===== src/rtl/store_tank_if.sv =====
// store_tank_if -- digit timing, request handshake and serial buses of the
// store tank. Optional write-protect signals appear when TANK_WPROT_EN is
// defined.
interface store_tank_if;
    logic       d0;       // first digit of the minor cycle
    logic       d35;      // last digit of the minor cycle
    logic       req;      // transfer request
    logic       wr;       // 1 = write (mob -> store), 0 = read (store -> mib)
    logic       long_w;   // 1 = 35-bit long word, 0 = 17-bit short word
    logic [4:0] addr;     // short-word address
    logic       mob;      // serial data from the computer
    logic       mib;      // serial data to the computer
    logic       busy;     // transfer pending or active
    logic       done;     // transfer-complete pulse
`ifdef TANK_WPROT_EN
    logic       wprot;    // write protect, sampled with the request
    logic       wp_err;   // protected write attempted, pulses with done
`endif

    // Store side
    modport slave (
        input  d0, d35, req, wr, long_w, addr, mob,
`ifdef TANK_WPROT_EN
        input  wprot,
        output wp_err,
`endif
        output mib, busy, done
    );

    // Computer side
    modport master (
        output d0, d35, req, wr, long_w, addr, mob,
`ifdef TANK_WPROT_EN
        output wprot,
        input  wp_err,
`endif
        input  mib, busy, done
    );
endinterface


===== src/rtl/store_tank.sv =====
// store_tank -- 32 x 18-bit serial store (17 word bits + sandwich digit).
// One transfer at a time: a request arms the tank, the next d0..d35 minor
// cycle carries 36 digits LSB first, and writes commit on the d35 edge.
// Optional feature macro: TANK_WPROT_EN (write protect input, wp_err output).
module store_tank (
    input  logic          clk,
    input  logic          rst_n,
    store_tank_if.slave   bus
);

    typedef enum logic [1:0] {IDLE, ARMED, XFER} state_t;

    state_t      state_q, state_d;
    logic        wr_q, long_q;
    logic [4:0]  addr_q;
    logic [35:0] rsreg_q;      // read shift register, digit n at bit 0 in window cycle n
    logic [34:0] wsreg_q;      // write capture, digit n lands at bit n after d34
    logic        done_q;

    // Store split into even/odd banks so a long word touches one row of each
    logic [17:0] even_q [16];
    logic [17:0] odd_q  [16];

    logic        accept, window, finish, commit;
    logic [3:0]  rrow, wrow;
    logic [16:0] short_sel;
    logic [35:0] snap;

`ifdef TANK_WPROT_EN
    logic        wprot_q;
    logic        wp_err_q;
`endif

    assign accept = (state_q == IDLE) && bus.req;
    // Window: the d0 cycle while armed, then every XFER cycle through d35
    assign window = ((state_q == ARMED) && bus.d0) || (state_q == XFER);
    assign finish = (state_q == XFER) && bus.d35;

`ifdef TANK_WPROT_EN
    assign commit = finish && wr_q && !wprot_q;
`else
    assign commit = finish && wr_q;
`endif

    // State register
    always_ff @(posedge clk or negedge rst_n) begin
        if (!rst_n) state_q <= IDLE;
        else        state_q <= state_d;
    end

    // Next-state logic; a request is only seen in IDLE
    always_comb begin
        state_d = state_q;
        case (state_q)
            IDLE:    if (bus.req) state_d = ARMED;
            ARMED:   if (bus.d0)  state_d = XFER;
            XFER:    if (bus.d35) state_d = IDLE;
            default: state_d = IDLE;
        endcase
    end

    // Latch the request fields at acceptance
    always_ff @(posedge clk or negedge rst_n) begin
        if (!rst_n) begin
            wr_q   <= 1'b0;
            long_q <= 1'b0;
            addr_q <= '0;
        end else if (accept) begin
            wr_q   <= bus.wr;
            long_q <= bus.long_w;
            addr_q <= bus.addr;
        end
    end

    // Read snapshot built from the incoming request, taken at ARMED entry
    always_comb begin
        rrow      = bus.addr[4:1];
        short_sel = bus.addr[0] ? odd_q[rrow][16:0] : even_q[rrow][16:0];
        if (bus.long_w) snap = {1'b0, odd_q[rrow][16:0], even_q[rrow]};
        else            snap = {19'b0, short_sel};
    end

    // Read shift register: loaded on accept (zero for writes), shifts in window
    always_ff @(posedge clk or negedge rst_n) begin
        if (!rst_n)      rsreg_q <= '0;
        else if (accept) rsreg_q <= bus.wr ? 36'b0 : snap;
        else if (window) rsreg_q <= {1'b0, rsreg_q[35:1]};
    end

    assign bus.mib = rsreg_q[0] & window;

    // Write capture: mob sampled every window edge; the d35 sample is dropped
    always_ff @(posedge clk or negedge rst_n) begin
        if (!rst_n)      wsreg_q <= '0;
        else if (window) wsreg_q <= {bus.mob, wsreg_q[34:1]};
    end

    assign wrow = addr_q[4:1];

    // Store array: not reset; commits only on a completed write's d35 edge
    always_ff @(posedge clk) begin
        if (commit) begin
            if (long_q) begin
                even_q[wrow] <= wsreg_q[17:0];
                odd_q[wrow]  <= {1'b0, wsreg_q[34:18]};
            end else if (addr_q[0]) begin
                odd_q[wrow]  <= {1'b0, wsreg_q[16:0]};
            end else begin
                even_q[wrow] <= {1'b0, wsreg_q[16:0]};
            end
        end
    end

    // done pulses for the cycle after the d35 edge
    always_ff @(posedge clk or negedge rst_n) begin
        if (!rst_n) done_q <= 1'b0;
        else        done_q <= finish;
    end

    assign bus.done = done_q;
    assign bus.busy = (state_q != IDLE);

`ifdef TANK_WPROT_EN
    // Protect flag is captured with the request so it covers the whole transfer
    always_ff @(posedge clk or negedge rst_n) begin
        if (!rst_n)      wprot_q <= 1'b0;
        else if (accept) wprot_q <= bus.wprot;
    end

    // Blocked-write error pulses alongside done
    always_ff @(posedge clk or negedge rst_n) begin
        if (!rst_n) wp_err_q <= 1'b0;
        else        wp_err_q <= finish && wr_q && wprot_q;
    end

    assign bus.wp_err = wp_err_q;
`endif

endmodule


===== src/flat_wrapper.sv =====
// flat-port wrapper written by rule: the top's interface ports become plain ports
module store_tank_flat 
  (clk, rst_n, bus_d0, bus_d35, bus_req, bus_wr, bus_long_w, bus_addr, bus_mob, bus_mib, bus_busy, bus_done);
  store_tank_if bus_i ();
  input  logic clk;
  input  logic rst_n;
  input wire logic [$bits(bus_i.d0)-1:0] bus_d0;
  input wire logic [$bits(bus_i.d35)-1:0] bus_d35;
  input wire logic [$bits(bus_i.req)-1:0] bus_req;
  input wire logic [$bits(bus_i.wr)-1:0] bus_wr;
  input wire logic [$bits(bus_i.long_w)-1:0] bus_long_w;
  input wire logic [$bits(bus_i.addr)-1:0] bus_addr;
  input wire logic [$bits(bus_i.mob)-1:0] bus_mob;
  output wire logic [$bits(bus_i.mib)-1:0] bus_mib;
  output wire logic [$bits(bus_i.busy)-1:0] bus_busy;
  output wire logic [$bits(bus_i.done)-1:0] bus_done;
  assign bus_i.d0 = bus_d0;
  assign bus_i.d35 = bus_d35;
  assign bus_i.req = bus_req;
  assign bus_i.wr = bus_wr;
  assign bus_i.long_w = bus_long_w;
  assign bus_i.addr = bus_addr;
  assign bus_i.mob = bus_mob;
  assign bus_mib = bus_i.mib;
  assign bus_busy = bus_i.busy;
  assign bus_done = bus_i.done;
  store_tank u_core (.clk(clk), .rst_n(rst_n), .bus(bus_i));
endmodule

===== config.mk =====
export PLATFORM = asap7
export DESIGN_NAME = store_tank_flat
export DESIGN_NICKNAME = d
export VERILOG_FILES = /design/src/rtl/store_tank_if.sv /design/src/rtl/store_tank.sv /design/src/flat_wrapper.sv
export SDC_FILE = /design/constraint.sdc
export NUM_CORES = 1
export LEC_CHECK = 0
export BUFFER_PORTS_ARGS = -buffer_cell BUFx2_ASAP7_75t_R
export CORE_ASPECT_RATIO = 0.6
export CORE_UTILIZATION = 55
export CORNER = TC
export DETAILED_ROUTE_END_ITERATION = 8
export GPL_ROUTABILITY_DRIVEN = 0
export PLACE_DENSITY = 0.73
export SLEW_MARGIN = 40
export SYNTH_ARGS = -nofsm -noshare
export SYNTH_HDL_FRONTEND = slang
export SYNTH_SLANG_ARGS = --single-unit

===== constraint.sdc =====
# times in ps, capacitances in fF
create_clock -name clk -period 344 [get_ports clk]
set_input_delay 0 -clock clk [delete_from_list [all_inputs] [get_ports clk]]
set_output_delay 0 -clock clk [all_outputs]
set_load 5 [all_outputs]

===== asap7_excerpts/config.mk =====
# Some lines of asap7/config.mk
# A value set with ?= is a default, which the design's own settings replace.
export DONT_USE_CELLS          = *x1p*_ASAP7* *xp*_ASAP7*
export DONT_USE_CELLS          += SDF* ICG*
export MIN_ROUTING_LAYER       ?= M2
export MIN_CLK_ROUTING_LAYER   ?= M4
export MAX_ROUTING_LAYER       ?= M7

===== asap7_excerpts/tech.lef =====
# Some lines of asap7/lef/asap7_tech_1x_201209.lef
LAYER M1
  TYPE ROUTING ;
  DIRECTION VERTICAL ;
  PITCH 0.036 ;
  WIDTH 0.018 ;
END M1
LAYER M2
  TYPE ROUTING ;
  DIRECTION HORIZONTAL ;
  WIDTH 0.018 ;
  PITCH 0.045 0.036 ;
END M2
LAYER M3
  TYPE ROUTING ;
  DIRECTION VERTICAL ;
  PITCH 0.036 ;
  WIDTH 0.018 ;
END M3
LAYER M4
  TYPE ROUTING ;
  DIRECTION HORIZONTAL ;
  PITCH 0.048 ;
  WIDTH 0.024 ;
END M4
LAYER M5
  TYPE ROUTING ;
  DIRECTION VERTICAL ;
  PITCH 0.048 ;
  WIDTH 0.024 ;
END M5
LAYER M6
  TYPE ROUTING ;
  DIRECTION HORIZONTAL ;
  PITCH 0.064 ;
  WIDTH 0.032 ;
END M6
LAYER M7
  TYPE ROUTING ;
  DIRECTION VERTICAL ;
  PITCH 0.064 ;
  WIDTH 0.032 ;
  TYPE ROUTING ;
  DIRECTION VERTICAL ;
END M7
# Some lines of asap7/lef/asap7sc7p5t_28_R_1x_220121a.lef
SITE asap7sc7p5t
  CLASS CORE ;
  SIZE 0.054 BY 0.270 ;
END asap7sc7p5t

===== asap7_excerpts/setRC.tcl =====
# Some lines of asap7/setRC.tcl
# Resistance in kohm and capacitance in fF, per um of wire. Final timing uses extracted values instead.
set_layer_rc -layer M2 -resistance 4.62311E-02 -capacitance 1.84542E-01
set_layer_rc -layer M3 -resistance 3.63251E-02 -capacitance 1.53955E-01
set_layer_rc -layer M4 -resistance 2.03083E-02 -capacitance 1.89434E-01
set_layer_rc -layer M5 -resistance 1.93005E-02 -capacitance 1.71593E-01
set_layer_rc -layer M6 -resistance 1.18619E-02 -capacitance 1.76146E-01
set_layer_rc -layer M7 -resistance 1.25311E-02 -capacitance 1.47030E-01
set_wire_rc -signal -resistance 3.23151E-02 -capacitance 1.73323E-01
set_wire_rc -clock -resistance 5.13971E-02 -capacitance 1.44549E-01

===== asap7_excerpts/cells.lib =====
/* Excerpt of the cell library that the flow read, with its values unchanged. It holds, for a
   selection of cell families, the type with the most total area after synthesis of the first run.
   Some cells of the worst setup path after layout of the first run are included. Some of that
   path's arcs have their delay table, with only the index points near the path's slews and loads.
   Of an arc's conditions, only those that set its delay on the path are kept. The other tables are
   samples, cut to their first index points. All files have the units and conditions of the first.
   Everything else is left out. */
/* asap7/lib/NLDM/asap7sc7p5t_AO_RVT_TT_nldm_211120.lib.gz */
library (asap7sc7p5t_AO_RVT_TT_nldm_211120) {
  delay_model : table_lookup;
  capacitive_load_unit (1,ff);
  leakage_power_unit : "1pW";
  time_unit : "1ps";
  voltage_unit : "1V";
  nom_temperature : 25;
  nom_voltage : 0.7;
  operating_conditions (PVT_0P7V_25C) {
    process : 1;
    temperature : 25;
    voltage : 0.7;
  }
  power_lut_template (power_template_7x7_x1) {
    variable_1 : input_transition_time;
    variable_2 : total_output_net_capacitance;
  }
  cell (AO21x1_ASAP7_75t_R) {
    area : 0.08748;
    leakage_power () {
      value : 121.333;
    }
    pin (Y) {
      direction : output;
      function : "(A1 * A2) + (B)";
      internal_power () {
        related_pin : "B";
        when : "(!A1 * !A2)";
        rise_power (power_template_7x7_x1) {
          index_1 ("5, 10");
          index_2 ("0.72, 1.44, 2.88");
          values ( \
            "0.101072, 0.105126, 0.108445", \
            "0.096912, 0.100737, 0.104178" \
          );
        }
      }
    }
    pin (A1) {
      direction : input;
      capacitance : 0.556025;
      rise_capacitance : 0.556025;
      fall_capacitance : 0.547479;
    }
    pin (A2) {
      direction : input;
      capacitance : 0.57002;
      rise_capacitance : 0.57002;
      fall_capacitance : 0.56961;
    }
    pin (B) {
      direction : input;
      capacitance : 0.570737;
      rise_capacitance : 0.56451;
      fall_capacitance : 0.570737;
    }
  }
}
/* asap7/lib/NLDM/asap7sc7p5t_INVBUF_RVT_TT_nldm_220122.lib.gz */
library (asap7sc7p5t_INVBUF_RVT_TT_nldm_211120) {
  lu_table_template (delay_template_7x7_x1) {
    variable_1 : input_net_transition;
    variable_2 : total_output_net_capacitance;
  }
  cell (BUFx3_ASAP7_75t_R) {
    area : 0.08748;
    pin (Y) {
      direction : output;
      function : "A";
      timing () {
        related_pin : "A";
        timing_sense : positive_unate;
        timing_type : combinational;
        cell_rise (delay_template_7x7_x1) {
          index_1 ("5, 10, 20, 40, 80, 160");
          index_2 ("1.44, 2.88, 5.76");
          values ( \
            "15.3359, 17.743, 21.9643", \
            "17.108, 19.5031, 23.7218", \
            "20.3993, 22.7706, 26.961", \
            "25.6271, 28.069, 32.3295", \
            "32.6833, 35.2581, 39.5581", \
            "41.9449, 44.8229, 49.3642" \
          );
        }
      }
    }
    pin (A) {
      direction : input;
      capacitance : 0.62959;
      rise_capacitance : 0.62959;
      fall_capacitance : 0.629566;
    }
  }
}
/* asap7/lib/NLDM/asap7sc7p5t_OA_RVT_TT_nldm_211120.lib.gz */
library (asap7sc7p5t_OA_RVT_TT_nldm_211120) {
  lu_table_template (delay_template_7x7_x1) {
    variable_1 : input_net_transition;
    variable_2 : total_output_net_capacitance;
  }
  cell (OA21x2_ASAP7_75t_R) {
    area : 0.10206;
    pin (Y) {
      direction : output;
      function : "(A1 * B) + (A2 * B)";
      timing () {
        related_pin : "B";
        timing_sense : positive_unate;
        timing_type : combinational;
        when : "(A1 * !A2)";
        cell_rise (delay_template_7x7_x1) {
          index_1 ("20, 40");
          index_2 ("1.44, 2.88");
          values ( \
            "25.2324, 28.9025", \
            "29.2952, 33.0099" \
          );
        }
      }
    }
    pin (A1) {
      direction : input;
      capacitance : 0.554684;
      rise_capacitance : 0.547145;
      fall_capacitance : 0.554684;
    }
    pin (A2) {
      direction : input;
      capacitance : 0.584891;
      rise_capacitance : 0.583924;
      fall_capacitance : 0.584891;
    }
    pin (B) {
      direction : input;
      capacitance : 0.572654;
      rise_capacitance : 0.572654;
      fall_capacitance : 0.565111;
    }
  }
}
/* asap7/lib/NLDM/asap7sc7p5t_SEQ_RVT_TT_nldm_220123.lib */
library (asap7sc7p5t_SEQ_RVT_TT_nldm_220123) {
  lu_table_template (delay_template_7x7) {
    variable_1 : input_net_transition;
    variable_2 : total_output_net_capacitance;
  }
  power_lut_template (passive_power_template_7x1) {
    variable_1 : input_transition_time;
  }
  cell (DFFASRHQNx1_ASAP7_75t_R) {
    area : 0.37908;
    pin (QN) {
      direction : output;
      function : "IQN";
      timing () {
        related_pin : "CLK";
        timing_sense : non_unate;
        timing_type : rising_edge;
        cell_rise (delay_template_7x7) {
          index_1 ("10, 20");
          index_2 ("2.88, 5.76");
          values ( \
            "66.7304, 80.8384", \
            "70.0939, 84.197" \
          );
        }
      }
    }
    pin (CLK) {
      direction : input;
      capacitance : 0.462899;
      rise_capacitance : 0.462899;
      fall_capacitance : 0.461096;
    }
    pin (D) {
      direction : input;
      capacitance : 0.561679;
      rise_capacitance : 0.561679;
      fall_capacitance : 0.558755;
    }
    pin (RESETN) {
      direction : input;
      capacitance : 0.73979;
      rise_capacitance : 0.73979;
      fall_capacitance : 0.737324;
    }
    pin (SETN) {
      direction : input;
      capacitance : 1.07945;
      rise_capacitance : 1.07724;
      fall_capacitance : 1.07945;
    }
    ff (IQN,IQNN) {
      clear : "!SETN";
      clocked_on : "CLK";
      next_state : "!D";
      preset : "!RESETN";
    }
  }
  cell (DFFHQNx1_ASAP7_75t_R) {
    area : 0.2916;
    leakage_power () {
      value : 229.737;
    }
    pin (QN) {
      direction : output;
      function : "IQN";
    }
    pin (CLK) {
      direction : input;
      capacitance : 0.474736;
      rise_capacitance : 0.474467;
      fall_capacitance : 0.474736;
      internal_power () {
        when : "(!D * !QN)";
        fall_power (passive_power_template_7x1) {
          index_1 ("5, 10, 20");
          values ( \
            "0.573837, 0.570405, 0.564506" \
          );
        }
      }
    }
    pin (D) {
      direction : input;
      capacitance : 0.558822;
      rise_capacitance : 0.558822;
      fall_capacitance : 0.555706;
    }
    ff (IQN,IQNN) {
      clocked_on : "CLK";
      next_state : "!D";
    }
  }
}
/* asap7/lib/NLDM/asap7sc7p5t_SIMPLE_RVT_TT_nldm_211120.lib.gz */
library (asap7sc7p5t_SIMPLE_RVT_TT_nldm_211120) {
  lu_table_template (delay_template_7x7_x1) {
    variable_1 : input_net_transition;
    variable_2 : total_output_net_capacitance;
  }
  cell (AND2x2_ASAP7_75t_R) {
    area : 0.08748;
    leakage_power () {
      value : 149.786;
    }
    pin (Y) {
      direction : output;
      function : "(A * B)";
    }
    pin (A) {
      direction : input;
      capacitance : 0.483326;
      rise_capacitance : 0.483326;
      fall_capacitance : 0.470103;
    }
    pin (B) {
      direction : input;
      capacitance : 0.526322;
      rise_capacitance : 0.526025;
      fall_capacitance : 0.526322;
    }
  }
  cell (AND5x2_ASAP7_75t_R) {
    area : 0.2916;
    pin (Y) {
      direction : output;
      function : "(A * B * C * D * E)";
      timing () {
        related_pin : "C";
        timing_sense : positive_unate;
        timing_type : combinational;
        cell_rise (delay_template_7x7_x1) {
          index_1 ("5, 10, 20, 40");
          index_2 ("5.76, 11.52, 23.04");
          values ( \
            "47.7684, 60.8943, 84.6525", \
            "49.0335, 62.1607, 85.9195", \
            "51.1995, 64.3256, 88.0872", \
            "55.0268, 68.1517, 91.9185" \
          );
        }
      }
    }
    pin (A) {
      direction : input;
      capacitance : 0.997415;
      rise_capacitance : 0.99156;
      fall_capacitance : 0.997415;
    }
    pin (B) {
      direction : input;
      capacitance : 0.948971;
      rise_capacitance : 0.948971;
      fall_capacitance : 0.914831;
    }
    pin (C) {
      direction : input;
      capacitance : 0.977818;
      rise_capacitance : 0.977818;
      fall_capacitance : 0.94302;
    }
    pin (D) {
      direction : input;
      capacitance : 0.947618;
      rise_capacitance : 0.947618;
      fall_capacitance : 0.90668;
    }
    pin (E) {
      direction : input;
      capacitance : 0.934934;
      rise_capacitance : 0.934934;
      fall_capacitance : 0.895598;
    }
  }
  cell (NAND2x1_ASAP7_75t_R) {
    area : 0.08748;
    pin (Y) {
      direction : output;
      function : "(!A) + (!B)";
      timing () {
        related_pin : "B";
        timing_sense : negative_unate;
        timing_type : combinational;
        cell_rise (delay_template_7x7_x1) {
          index_1 ("40, 80, 160");
          index_2 ("0.72, 1.44");
          values ( \
            "17.7759, 22.5123", \
            "24.1527, 30.6965", \
            "33.4962, 42.2914" \
          );
        }
      }
    }
    pin (A) {
      direction : input;
      capacitance : 0.990183;
      rise_capacitance : 0.990183;
      fall_capacitance : 0.953971;
    }
    pin (B) {
      direction : input;
      capacitance : 0.990331;
      rise_capacitance : 0.988843;
      fall_capacitance : 0.990331;
    }
  }
}

## Word level (Yosys, flattened, before mapping)

Memory sizes are Yosys's and may differ from the RTL's.
Index checks and enable logic that the tools add are counted.

| cells by class | value |
|---|---|
| bitwise logic cells | 3 |
| order comparisons | 0 |
| muxes and demuxes | 22 |
| shift-type cells | 0 |
| reduce and logical (&&, ||, !) cells | 9 |
| multipliers | 0 |
| div/mod/pow operators | 0 |
| equality and inequality tests | 5 |
| $add $sub $neg | 0 |

Operators with widths:

| cell | number |
|---|---|
| $mux W36 | 2 |
| $mux W35 | 2 |
| $mux W17 | 2 |
| $mux W18 | 1 |
| $mux W1 | 11 |
| $mux W2 | 3 |
| $ne A2 B2 Y1 const B | 3 |
| $pmux W2 S3 | 1 |
| $logic_and A1 B1 Y1 | 4 |
| $reduce_bool A2 Y1 | 2 |
| $reduce_and A3 Y1 | 1 |
| $eq A2 B1 Y1 const B | 1 |
| $eq A2 B2 Y1 const B | 1 |
| $logic_not A2 Y1 | 1 |
| $or A1 B1 Y1 | 2 |
| $and A1 B1 Y1 | 1 |
| $logic_or A1 B1 Y1 | 1 |

| storage, ports and cells | value |
|---|---|
| word-level logic and storage cells | 48 |
| ROM bits | 0 |
| bits in latches | 0 |
| output and inout port bits | 3 |
| bits in registers | 81 |
| memories kept | 2 |
| bits in writable memories | 560 |

Memories:

| name | depth | width | rd ports | clocked after Yosys merged registers in | wr ports | line | source |
|---|---|---|---|---|---|---|---|
| u_core.even_q | 16 | 18 | 1 | 0 | 1 | store_tank.sv:21 | `logic [17:0] even_q [16];` |
| u_core.odd_q | 16 | 17 | 1 | 0 | 1 | store_tank.sv:22 | `logic [17:0] odd_q [16];` |

## Logic depth before layout (Yosys ltp)

Gate-level depths: netlist of the first run.

| depth | value |
|---|---|
| depth in word-level cells | 6 |
| gate-level depth with buffers | 9 |
| gate-level depth less buffers | 6 |

## Least setup slack after synthesis of the first run

Ideal clock, no wire load.

| timing | value |
|---|---|
| path kind | reg-to-reg |
| from | register u_core.state_q[1] |
| to | memory u_core.odd_q[13][10] (netlist bit) |
| arrival time | 289.9 ps |
| required time | 326.0 ps |
| buffers on the path | 3 |
| cell stages (with the launch flop) | 10 |
| path slack | 36.0 ps |
| cell sequence | DFFASRHQNx1 > INVx4 > AND4x2 > INVx3 > OR2x6 > BUFx12f > BUFx12f > AOI21x1 > BUFx6f > OA21x2 |

| between the ends | value |
|---|---|
| word-level cells in the longest chain between the ends | 6 |
| elaborated cells between the ends (all ways) | 9 |

RTL lines:

| item | line | source |
|---|---|---|
| start: declaration | store_tank.sv:13 | `state_t state_q, state_d;` |
| start signal: assignment | store_tank.sv:48 | `else state_q <= state_d;` |
| $eq A2 B2 Y1 (*) | store_tank.sv:37 | `assign finish = (state_q == XFER) && bus.d35;` |
| $logic_and A1 B1 Y1 (*) | store_tank.sv:37 |  |
| $logic_and A1 B1 Y1 (*) | store_tank.sv:42 | `assign commit = finish && wr_q;` |
| $mux W1 | store_tank.sv:102 | `if (commit) begin` |
| $mux W1 (on tied branches) | store_tank.sv:107, store_tank.sv:105 |  |
| $mux W17 (no source line) / $or A1 B1 Y1 (equally long branches) | n/a |  |
| end: declaration | store_tank.sv:22 |  |

Every way passes the cells marked *; elsewhere a longest branch is shown, timed or not.

## Worst setup path in the final report of the first run

| timing | value |
|---|---|
| from | register u_core.state_q[0] |
| to | memory u_core.odd_q[13][0] (netlist bit) |

The elaborated chain is that of the path after synthesis.

## Use of the excerpt's cells after synthesis of the first run

Instances and area:

| cell type | number | area (um^2) |
|---|---|---|
| DFFHQNx1 | 560 | 163.296 |
| AO21x1 | 468 | 40.941 |
| DFFASRHQNx1 | 80 | 30.326 |
| AND2x2 | 333 | 29.131 |
| NAND2x1 | 129 | 11.285 |
| OA21x2 | 106 | 10.818 |
| BUFx3 | 44 | 3.849 |
| AND5x2 | 1 | 0.292 |
| other types (31) | 1502 | 151.049 |
| all cells | 3223 | 440.987 |

## Worst setup path after layout of the first run, arc by arc

Loads are pin plus wire capacitance. Wire resistance can move a delay away from a plain table lookup.

| launch | value |
|---|---|
| path kind | reg-to-reg |
| clock arrival at the launching flip-flop | 106.9 ps |

Arcs:

| cell type | pins | edges | wire delay to the input (ps) | input transition (ps) | fanout | output load (fF) | cell delay (ps) | arrival at the output (ps) |
|---|---|---|---|---|---|---|---|---|
| DFFASRHQNx1 | CLK -> QN | rise -> rise | 0.0 | 18.6 | 4 | 3.42 | 72.1 | 179.0 |
| BUFx3 | A -> Y | rise -> rise | 0.2 | 44.7 | 2 | 1.36 | 26.3 | 205.5 |
| BUFx3 | A -> Y | rise -> rise | 0.1 | 9.7 | 2 | 1.98 | 17.8 | 223.4 |
| AND5x2 | C -> Y | rise -> rise | 0.4 | 10.5 | 7 | 7.18 | 51.5 | 275.3 |
| AND3x4 | C -> Y | rise -> rise | 1.3 | 43.6 | 4 | 5.67 | 38.3 | 314.9 |
| NAND2x1 | B -> Y | rise -> fall | 2.0 | 23.0 | 1 | 1.22 | 12.7 | 329.5 |
| BUFx6f | A -> Y | fall -> fall | 0.0 | 14.4 | 34 | 32.91 | 28.3 | 357.9 |
| NAND2x1 | B -> Y | fall -> rise | 22.1 | 81.1 | 1 | 0.94 | 26.3 | 406.3 |
| OA21x2 | B -> Y | rise -> rise | 0.1 | 28.0 | 1 | 0.71 | 25.0 | 431.4 |

| at the end point | value |
|---|---|
| arrival time | 431.4 ps |
| required time | 430.9 ps |
| path slack | -0.5 ps |

==> run summary, run 1 <==
crit path DAT -> 431 ps
fin cells -> 3527
Final Core Density -> 59.2%
Final Skew -> 13.2 ps
Clk pin slew, worst setup/hold paths -> 22 ps
Synth top area share -> 37.0%
max cap viols -> 0
grt total ovfl -> 0
Core Footprint -> 788 um2
Die Area -> 923 um2
post-route ant nets -> 0
vias in the first global route -> 26700
P&R area growth vs syn -> 5.79%
vias per inst -> 8.69
critical-path cell list -> BUFx3 > BUFx3 > AND5x2 > AND3x4 > NAND2x1 > BUFx6f > NAND2x1 > OA21x2
post-synthesis compound-gate area fraction -> 28.0%
Initial Util -> 55.9%
worst slack, placed -> 22.5 ps
Tmin final -> 345 ps
GRT Overall Usage -> 13.2%
Die Width -> 38.6 um
initial detailed-routing violation count -> 893
first-pass GRT wire length -> 15500 um
Achievable Freq -> 2900 MHz
Min-Delay Path Class -> primary input to register
I/O pin total -> 16
Final setup viols -> 1
worst vdd ir -> 6.32 mV
max-slew violations -> 0
P per Cell Area -> 15500 mW/mm2
dpl cell area -> 446 um2
Final Net Count -> 3315
Slowest-stage cell, CP -> DFFASRHQNx1
Seq/Total Area, Yosys -> 43.9%
PortBufs -> 15
Vias -> 30700
final hold violations -> 0
area leader, netlist -> DFFHQNx1
H-tree Lvls -> 1
design area -> 467 um2
post-DR wirelength/cell -> 2.93 um
RSZ-0062 raised after global routing -> yes
CTS tree -> built
post-synthesis adder-cell area fraction -> 0%
dpl hpwl -> 7040 um
CP required -> 431 ps
CP Max Fanout -> 34
root buffer cell -> BUFx8
Worst Hold Slack -> 4.99 ps
largest family of logic cells by synthesized area -> compound AO/OA/AOI/OAI gates
Worst Setup End Kind -> register
Main synth FF type -> DFFHQNx1
CTS Buf Count -> 31
share of cells above drive strength 1 -> 27.1%
Post-Route WL -> 10300 um
YS warnings -> 1
Die Height -> 23.9 um
most common cell in the synthesized netlist -> DFFHQNx1
Slew Limit Headroom -> 40.6%
Syn Area/Cell -> 0.137 um2
Crit Path Category -> register to register
crit share post-route -> 100%
drt drc -> 0
Leak -> 472 nW
status -> finished, violations left
Pre-Repair DR Iteration Count -> 4
Post-Syn Instances -> 3223
Critical Path Start Type -> register
failing checks -> setup timing
num rows -> 80
post-synthesis cell area -> 441 um2
leading post-synthesis cells by cell area -> DFFHQNx1, AO21x1, AOI21x1
Commonest cells post-synth -> DFFHQNx1, AO21x1, AND2x2
post-synthesis sequential element count -> 640
final worst setup slack -> -0.534 ps
post-synthesis cell type count -> 39
Placed Cells incl. Taps -> 3388
XOR/XNOR Fraction of Synth Area -> 0%
Crit path largest cell delay -> 72 ps
Worst-Margin Slew -> 190 ps
asr flop ratio synth -> 12.5%
worst skew pair latency -> 109 ps
largest net degree at the start of global routing -> 56
Simple-Gate Fraction of Synth Area -> 21.8%
clock net sink count -> 640
# diodes -> 0
Bufs on Longest Clock Path -> 3
==> placed cells by master (no fill, tap or decap), types with 7 or more instances in the layout <==
cell type,instances
BUFx2,70
AO21x1,468
NOR2x1,226
BUFx10,7
AND2x4,8
NAND2x2,10
TIEHIx1,80
DFFHQNx1,560
AOI21x1,332
AND3x1,323
OAI21x1,10
DFFASRHQNx1,80
AO21x2,60
AO211x2,10
OR3x1,31
OA21x2,106
AND2x2,333
INVx3,8
BUFx6f,70
AO22x1,34
OA211x2,26
AOI22x1,107
BUFx16f,28
INVx1,39
NAND2x1,128
BUFx3,128
==> worst paths after layout <==
path	start	endpoint	slack [ps]	cells past startpoint
setup / recovery	u_core.state_q[0]$_DFFE_PN0P_	u_core.odd_q[13][0]$_DFFE_PP_	-0.5	8
hold / removal	bus_addr[0]	u_core.addr_q[0]$_DFFE_PN0P_	5	7
setup reg to reg	u_core.state_q[0]$_DFFE_PN0P_	u_core.odd_q[13][0]$_DFFE_PP_	-0.5	8
hold reg to reg	u_core.even_q[9][3]$_DFFE_PP_	u_core.even_q[9][3]$_DFFE_PP_	52	1
max in group asynchronous	rst_n	u_core.wsreg_q[31]$_DFFE_PN0P_	211	11
min in group asynchronous	rst_n	u_core.rsreg_q[28]$_DFFE_PN0P_	12	9
==> critical path: cells and delay by family (launching register included) <==
| kind | cells | cell delay (ps) |
|---|---|---|
| DFF | 1 | 72 |
| buffers and inverters | 3 | 72 |
| AOI/OAI and AO/OA | 1 | 25 |
| and+or+nand+nor | 4 | 129 |
==> kinds of logic (layout without fill, tap and decap cells) <==
logic type,count (synthesis),after routing
flops,640,640
buf+inv,349,373
compound gates,1155,1155
other cells,1,80
simple gates,1078,1078
==> layout make-up <==
cell class | count | area (um2)
tap | 201 | 5.86
tie | 80 | 3.50
fill | 3792 | 322
clock buffer | 46 | 12.1
timing repair buffer | 273 | 28.0
clock inverter | 11 | 1.34
sequential | 640 | 194
multi-input combinational | 2233 | 220
inverter | 43 | 2.04
==> metrics by stage <==
step	setup TNS, ps	total power, mW
after floorplan	0	5.37
after global placement	0	5.64
after detailed placement	0	5.68
after CTS	0	7.20
after global routing	-4.47	7.41
final	-0.534	7.24
==> metal layers <==
metal | vias to the layer above | global-route usage [%] | wire length, um
M6 | 2 | 0 | 7
M7 | - | 0 | 4
M2 | 17000 | 37.0 | 4250
M3 | 2433 | 22.9 | 4330
M5 | 6 | 0.994 | 110
M4 | 111 | 4.17 | 1630
M1 | 11100 | - | -
==> report_power, final <==
group	internal, mW	switching (mW)
registers	3.05	0.344
logic	1.06	1.24
clock network	0.760	0.784
==> sequential cells by signal, indices dropped and copies added, names as in the netlist, 2 cells and up <==
signal / cells
u_core.wsreg_q: 35
u_core.even_q: 288
u_core.rsreg_q: 35
u_core.addr_q: 5
u_core.state_q: 2
u_core.odd_q: 272
==> repair_timing <==
item,in CTS,in global routing
cloned,1,1
hold endpoints to repair,139,18
resized for setup,7,8
hold buffers,52,1
setup buffers,5,20
endpoints found under the setup margin,1,64
pin swaps,1,8
Power figures use the tool's default switching activity.
==> inputs of run 2 (changes only) <==
- CORE_UTILIZATION: 55 -> 63
- PLACE_DENSITY: 0.73 -> 0.82
==> run 2 against run 1 <==
  * The flow now finishes without violations
  * Sequential share of layout area increased by 0.64 points
  * Power decreased by 0.55%
  * Flip-flop and latch count unchanged
  * Via count decreased by 1.5%
  * Register-to-register slack improved by 4 ps
  * Global-route usage increased by 1.1 points
  * Die area decreased by 12%
  * Largest cell class unchanged
==> run summary, run 2 (synthesis gave the netlist of run 1 again) <==
P&R area growth vs syn -> 4.17%
post-DR wirelength/cell -> 2.86 um (-2.4%)
Min-Delay Path Class -> primary input to register
final worst setup slack -> 3.61 ps (+4.14 ps)
reg-to-reg slack, setup -> 4 ps (+4 ps)
worst skew pair latency -> 109 ps (about the same)
P per Cell Area -> 15700 mW/mm2 (+0.99%)
# diodes -> 0 (unchanged)
reg2reg path depth -> 7 (-1)
Critical Path Start Type -> register
share of cells above drive strength 1 -> 25.6% (-1.5 points)
crit path from -> u_core.state_q[1]$_DFFE_PN0P_
largest net degree at the start of global routing -> 81 (+45%)
Worst Setup End Kind -> register
Leak -> 458 nW (-3.0%)
max cap viols -> 0 (unchanged)
Final Net Count -> 3256 (-1.8%)
dpl cell area -> 441 um2 (-0.94%)
Die Height -> 22.5 um (-6.0%)
M4 routed WL -> 1750 um (+7.4%)
max-slew violations -> 0 (unchanged)
Slew Limit Headroom -> 43.1% (+2.5 points)
most frequent cells in the layout -> DFFHQNx1, AO21x1, AND2x2
Fin Setup TNS -> 0 ps (+0.534 ps)
Achievable Freq -> 2940 MHz (+1.2%)
Fillers -> 3304 (-13%)
I/O pin total -> 16 (unchanged)
Bufs on Longest Clock Path -> 3 (unchanged)
post-route ant nets -> 0 (unchanged)
vias in the first global route -> 26600 (-0.51%)
Vias -> 30200 (-1.5%)
total power -> 7.20 mW (-0.55%)
hold path depth -> 6 (-1)
design area -> 459 um2 (-1.5%)
Worst-Margin Slew -> 182 ps (-8.06 ps)
crit path DAT -> 435 ps (+4 ps)
highest routed layer -> M7
final hold violations -> 0 (unchanged)
Initial Util -> 63.8% (+7.9 points)
max reg flops -> 288 (unchanged)
M2 wire length -> 3690 um (-13%)
initial detailed-routing violation count -> 775 (-13%)
clock net sink count -> 640 (unchanged)
CTS tree -> built
root buffer cell -> BUFx8
CP Max Fanout -> 32 (-5.9%)
worst vdd ir -> 9.83 mV (+55%)
Die Width -> 36.2 um (-6.2%)
Final Skew -> 14.8 ps (+1.62 ps)
Crit Path Category -> register to register
largest register by flop count -> u_core.even_q
post-CTS sizing -> 0 (-7)
drt drc -> 0 (unchanged)
Post-Route WL -> 9890 um (-4.4%)
reg-to-reg startpoint -> u_core.state_q[1]$_DFFE_PN0P_
GRT Overall Usage -> 14.3% (+1.1 points)
Final setup viols -> 0 (-1)
M3 wire length -> 4300 um (-0.72%)
RSZ-0062 raised after global routing -> no
hold_sp -> bus_req
Tmin final -> 340 ps (-4.14 ps)
H-tree Lvls -> 1 (unchanged)
crit share post-route -> 99.0% (-1.2 points)
first-pass GRT wire length -> 15000 um (-3.1%)
biggest regs -> u_core.even_q x288, u_core.odd_q x272
grt total ovfl -> 0 (unchanged)
fin cells -> 3455 (-2.0%)
WHS Endpoint -> u_core.state_q[0]$_DFFE_PN0P_
worst r2r dst -> u_core.even_q[4][11]$_DFFE_PP_
Placed Cells incl. Taps -> 3339 (-1.4%)
num rows -> 75 (-6.3%)
CTS Buf Count -> 30 (-3.2%)
Die Area -> 813 um2 (-12%)
worst slack, placed -> 15.9 ps (-6.54 ps)
Pre-Repair DR Iteration Count -> 4 (unchanged)
CP required -> 439 ps (+8 ps)
status -> complete, no violations
Core Footprint -> 691 um2 (-12%)
dpl hpwl -> 6490 um (-7.8%)
PortBufs -> 15 (unchanged)
commonest non-fill, non-tap cell in the layout -> DFFHQNx1
vias per inst -> 8.74 (+0.55%)
Clk pin slew, worst setup/hold paths -> 19 ps (-3 ps)
==> run 2: worst max path at each step <==
stage | endpoint | slack [ps] | depth (start not counted)
after floorplan | u_core.odd_q[13][10]$_DFFE_PP_ | 36 | 9
after global placement | u_core.even_q[0][10]$_DFFE_PP_ | 22 | 7
after detailed placement | u_core.even_q[8][17]$_DFFE_PP_ | 16 | 7
after CTS | u_core.even_q[6][17]$_DFFE_PP_ | 6 | 6
after global routing | u_core.even_q[14][8]$_DFFE_PP_ | 1 | 7
final | u_core.even_q[4][11]$_DFFE_PP_ | 4 | 7
==> run 2: layer usage <==
layer | track usage, % | up-vias
M1 | - | 11000
M2 | 38.5 | 16500
M3 | 25.9 | 2583
M4 | 4.77 | 121
M5 | 1.20 | 10
M6 | 0.189 | 4
M7 | 0.0898 | -
==> run 2: area by class of cell <==
cell class	instances	area (um2)	area share, %
Multi-Input combinational cell	2233	220	47.8
Sequential cell	640	194	42.1
Timing Repair Buffer	215	21.4	4.67
Clock buffer	46	12.7	2.76
Tap cell	188	5.48	1.19
Tie cell	80	3.50	0.762
Inverter	43	2.03	0.441
Clock inverter	10	0.860	0.187
==> run 2: where the power goes <==
| part | internal [mW] | switching (mW) | leakage [nW] |
|---|---|---|---|
| Combinational | 1.02 | 1.21 | 303 |
| Clock | 0.791 | 0.765 | 20.7 |
| Sequential | 3.05 | 0.355 | 135 |
==> run 2: through the flow <==
stage	util, %	hold slack [ps]
floorplan	-	-21.2
CTS	66.4	0.977
global placement	63.9	12.8
finish	66.5	4.89
detailed placement	63.9	13.1
global route	66.5	3.12
==> run 2: worst max-delay path, cell delays in order, from the launching register on <==
cell and delay (ps):
DFFASRHQNx1 80, INVx4 17, AND4x2 49, AND4x1 39
BUFx6f 34, BUFx6f 40, AND3x1 35, AOI21x1 12
==> run 2: what timing repair did <==
action,CTS,global route
hold buffers,56,0
hold endpoints to repair,115,0
setup endpoints to repair,1,39
setup buffers,2,2
==> inputs of run 3 (changes only) <==
- MAX_ROUTING_LAYER: unset -> M5
==> run 3 against run 2 <==
  * First-iteration DRC count is 1.5% higher
  * Worst setup slack worse by 1.5 ps
  * Cell count hardly changed
  * Clock power is 3% lower
  * Critical endpoint is now u_core.even_q[14][2]$_DFFE_PP_
  * Worst hold slack better by 1.1 ps
  * Critical path type unchanged
==> run summary, run 3 (synthesis gave the netlist of run 1 again) <==
sequential power share -> 47.6% (+0.3 points)
largest net degree at the start of global routing -> 81 (unchanged)
worst skew pair latency -> 109 ps (about the same)
CP top delay family -> simple AND/OR/NAND/NOR gates
most frequent cells in the layout -> DFFHQNx1, AO21x1, AND2x2
Leak -> 458 nW (about the same)
CP Max Fanout -> 44 (+38%)
Crit Path Category -> register to register
biggest regs -> u_core.even_q x288, u_core.odd_q x272
Final Skew -> 14.3 ps (-0.518 ps)
vias per inst -> 8.75 (+0.13%)
Placed Cells incl. Taps -> 3341 (+0.060%)
P per Cell Area -> 15600 mW/mm2 (-0.61%)
max reg flops -> 288 (unchanged)
Initial Util -> 63.8% (unchanged)
Clk pin slew, worst setup/hold paths -> 24 ps (+5 ps)
Combinational Power Share -> 31.2% (about the same)
max cap viols -> 0 (unchanged)
Pre-Repair DR Iteration Count -> 4 (unchanged)
CTS tree -> built
dpl hpwl -> 6430 um (-0.99%)
# diodes -> 0 (unchanged)
largest register by flop count -> u_core.even_q
final hold violations -> 0 (unchanged)
initial detailed-routing violation count -> 787 (+1.5%)
worst vdd ir -> 10.8 mV (+10%)
CP most frequent cell -> BUFx6f
Final Net Count -> 3259 (+0.092%)
crit share post-route -> 99.4% (+0.45 points)
post-route ant nets -> 0 (unchanged)
Die Width -> 36.2 um (unchanged)
Vias -> 30200 (+0.16%)
Worst-Margin Slew -> 179 ps (-2.64 ps)
Crit path largest cell delay -> 74 ps (-7 ps)
status -> complete, no violations
fin cells -> 3456 (+0.029%)
I/O pin total -> 16 (unchanged)
crit path DAT -> 433 ps (-3 ps)
total power -> 7.16 mW (-0.58%)
clock net sink count -> 640 (unchanged)
Die Area -> 813 um2 (unchanged)
Achievable Freq -> 2920 MHz (-0.45%)
Clock power frac -> 21.3% (-0.3 points)
drt drc -> 0 (unchanged)
root buffer cell -> BUFx8
Die Height -> 22.5 um (unchanged)
commonest non-fill, non-tap cell in the layout -> DFFHQNx1
num rows -> 75 (unchanged)
Bufs on Longest Clock Path -> 3 (unchanged)
Slew Limit Headroom -> 44.0% (+0.82 points)
vias in the first global route -> 26600 (-0.071%)
grt total ovfl -> 0 (unchanged)
Slowest-stage cell, CP -> DFFASRHQNx1
post-DR wirelength/cell -> 2.84 um (-0.82%)
GRT Overall Usage -> 18.6% (+4.3 points)
Pint -> 4.83 mW (-0.79%)
Final setup viols -> 0 (unchanged)
Tmin final -> 342 ps (+1.54 ps)
Critical Path Start Type -> register
critical-path cell list -> BUFx6f > AND4x2 > AND4x1 > BUFx10 > NAND2x1 > BUFx6f > AOI21x1
CTS Buf Count -> 30 (unchanged)
WP buf/inv -> 3 (unchanged)
Worst Setup End Kind -> register
H-tree Lvls -> 1 (unchanged)
Min-Delay Path Class -> primary input to register
PortBufs -> 15 (unchanged)
P&R area growth vs syn -> 4.20% (about the same)
Core Footprint -> 691 um2 (unchanged)
CP required -> 435 ps (-5 ps)
Post-Route WL -> 9810 um (-0.79%)
share of cells above drive strength 1 -> 25.6% (about the same)
switching pwr -> 2.33 mW (-0.15%)
max-slew violations -> 0 (unchanged)
switching portion of total power -> 32.6% (+0.14 points)
first-pass GRT wire length -> 15000 um (-0.47%)
run 3: cell types whose count changed in the layout (fill, tap and decap cells not counted), moves of 2 or more:
| cell | change |
|---|---|
| INVx5 | +3 |
| INVx3 | -2 |
| BUFx8 | +2 |
| BUFx2 | +2 |
| BUFx4f | -3 |
run 3: final cells by class:
type                            count  area, um2
Inverter                           43       2.03
Tie cell                           80       3.50
Timing Repair Buffer              218       21.9
Multi-Input combinational cell   2233        220
Clock inverter                     11       1.20
Clock buffer                       43       12.0
Fill cell                        3214        232
Sequential cell                   640        194
Tap cell                          188       5.48
run 3: metal layers:
metal	track usage (%)	part of all wire, %	wire [um]	vias to the layer above
M1	-	-	-	11000
M5	1.16	1.2	117	0
M7	-	0	0	-
M6	-	0	0	0
M4	4.15	17	1640	138
M3	26.0	44	4300	2570
M2	38.9	38	3750	16500
run 3: timing repair:
action / in CTS / in global routing
hold buffers: 56 / 2
hold endpoints to repair: 116 / 2
setup endpoints to repair: 0 / 37
gates resized for setup: 0 / 0
setup buffers: 0 / 3
run 3: worst paths after layout:
| kind | start | end | slack (ps) | cells after the start |
|---|---|---|---|---|
| max reg2reg | u_core.state_q[0]$_DFFE_PN0P_ | u_core.even_q[14][2]$_DFFE_PP_ | 2 | 7 |
| min | bus_addr[1] | u_core.addr_q[1]$_DFFE_PN0P_ | 6 | 5 |
| max | u_core.state_q[0]$_DFFE_PN0P_ | u_core.even_q[14][2]$_DFFE_PP_ | 2 | 7 |
| max in group asynchronous | rst_n | u_core.wsreg_q[21]$_DFFE_PN0P_ | 257 | 8 |
| min reg2reg | u_core.even_q[13][13]$_DFFE_PP_ | u_core.even_q[13][13]$_DFFE_PP_ | 51 | 1 |
| min in group asynchronous | rst_n | u_core.rsreg_q[27]$_DFFE_PN0P_ | 12 | 8 |
run 3: power by group through the flow:
stage | clock network [mW] | registers, mW | logic, mW
after floorplan | 0 | 3.43 | 1.94
after global placement | 0 | 3.48 | 2.13
after detailed placement | 0 | 3.49 | 2.16
after CTS | 1.52 | 3.41 | 2.19
after global routing | 1.57 | 3.43 | 2.32
final | 1.52 | 3.41 | 2.23
run 3: through the flow:
step	cell area, um2	util [%]	TNS [ps]	hold WS [ps]	worst slack [ps]
2_1_floorplan	444	-	0	-21.2	36.0
6_report	459	66.5	0	5.98	2.06
5_1_grt	459	66.5	-3.20	1.01	-1.02
3_3_place_gp	442	63.9	0	17.0	20.7
4_1_cts	459	66.4	0	0.442	1.65
3_5_place_dp	442	63.9	0	17.8	16.8
run 3: worst reg2reg max path, stage delays in order, from the launching register on:
cell,delay (ps)
DFFASRHQNx1,74
BUFx6f,26
AND4x2,49
AND4x1,46
BUFx10,36
NAND2x1,34
BUFx6f,33
AOI21x1,28
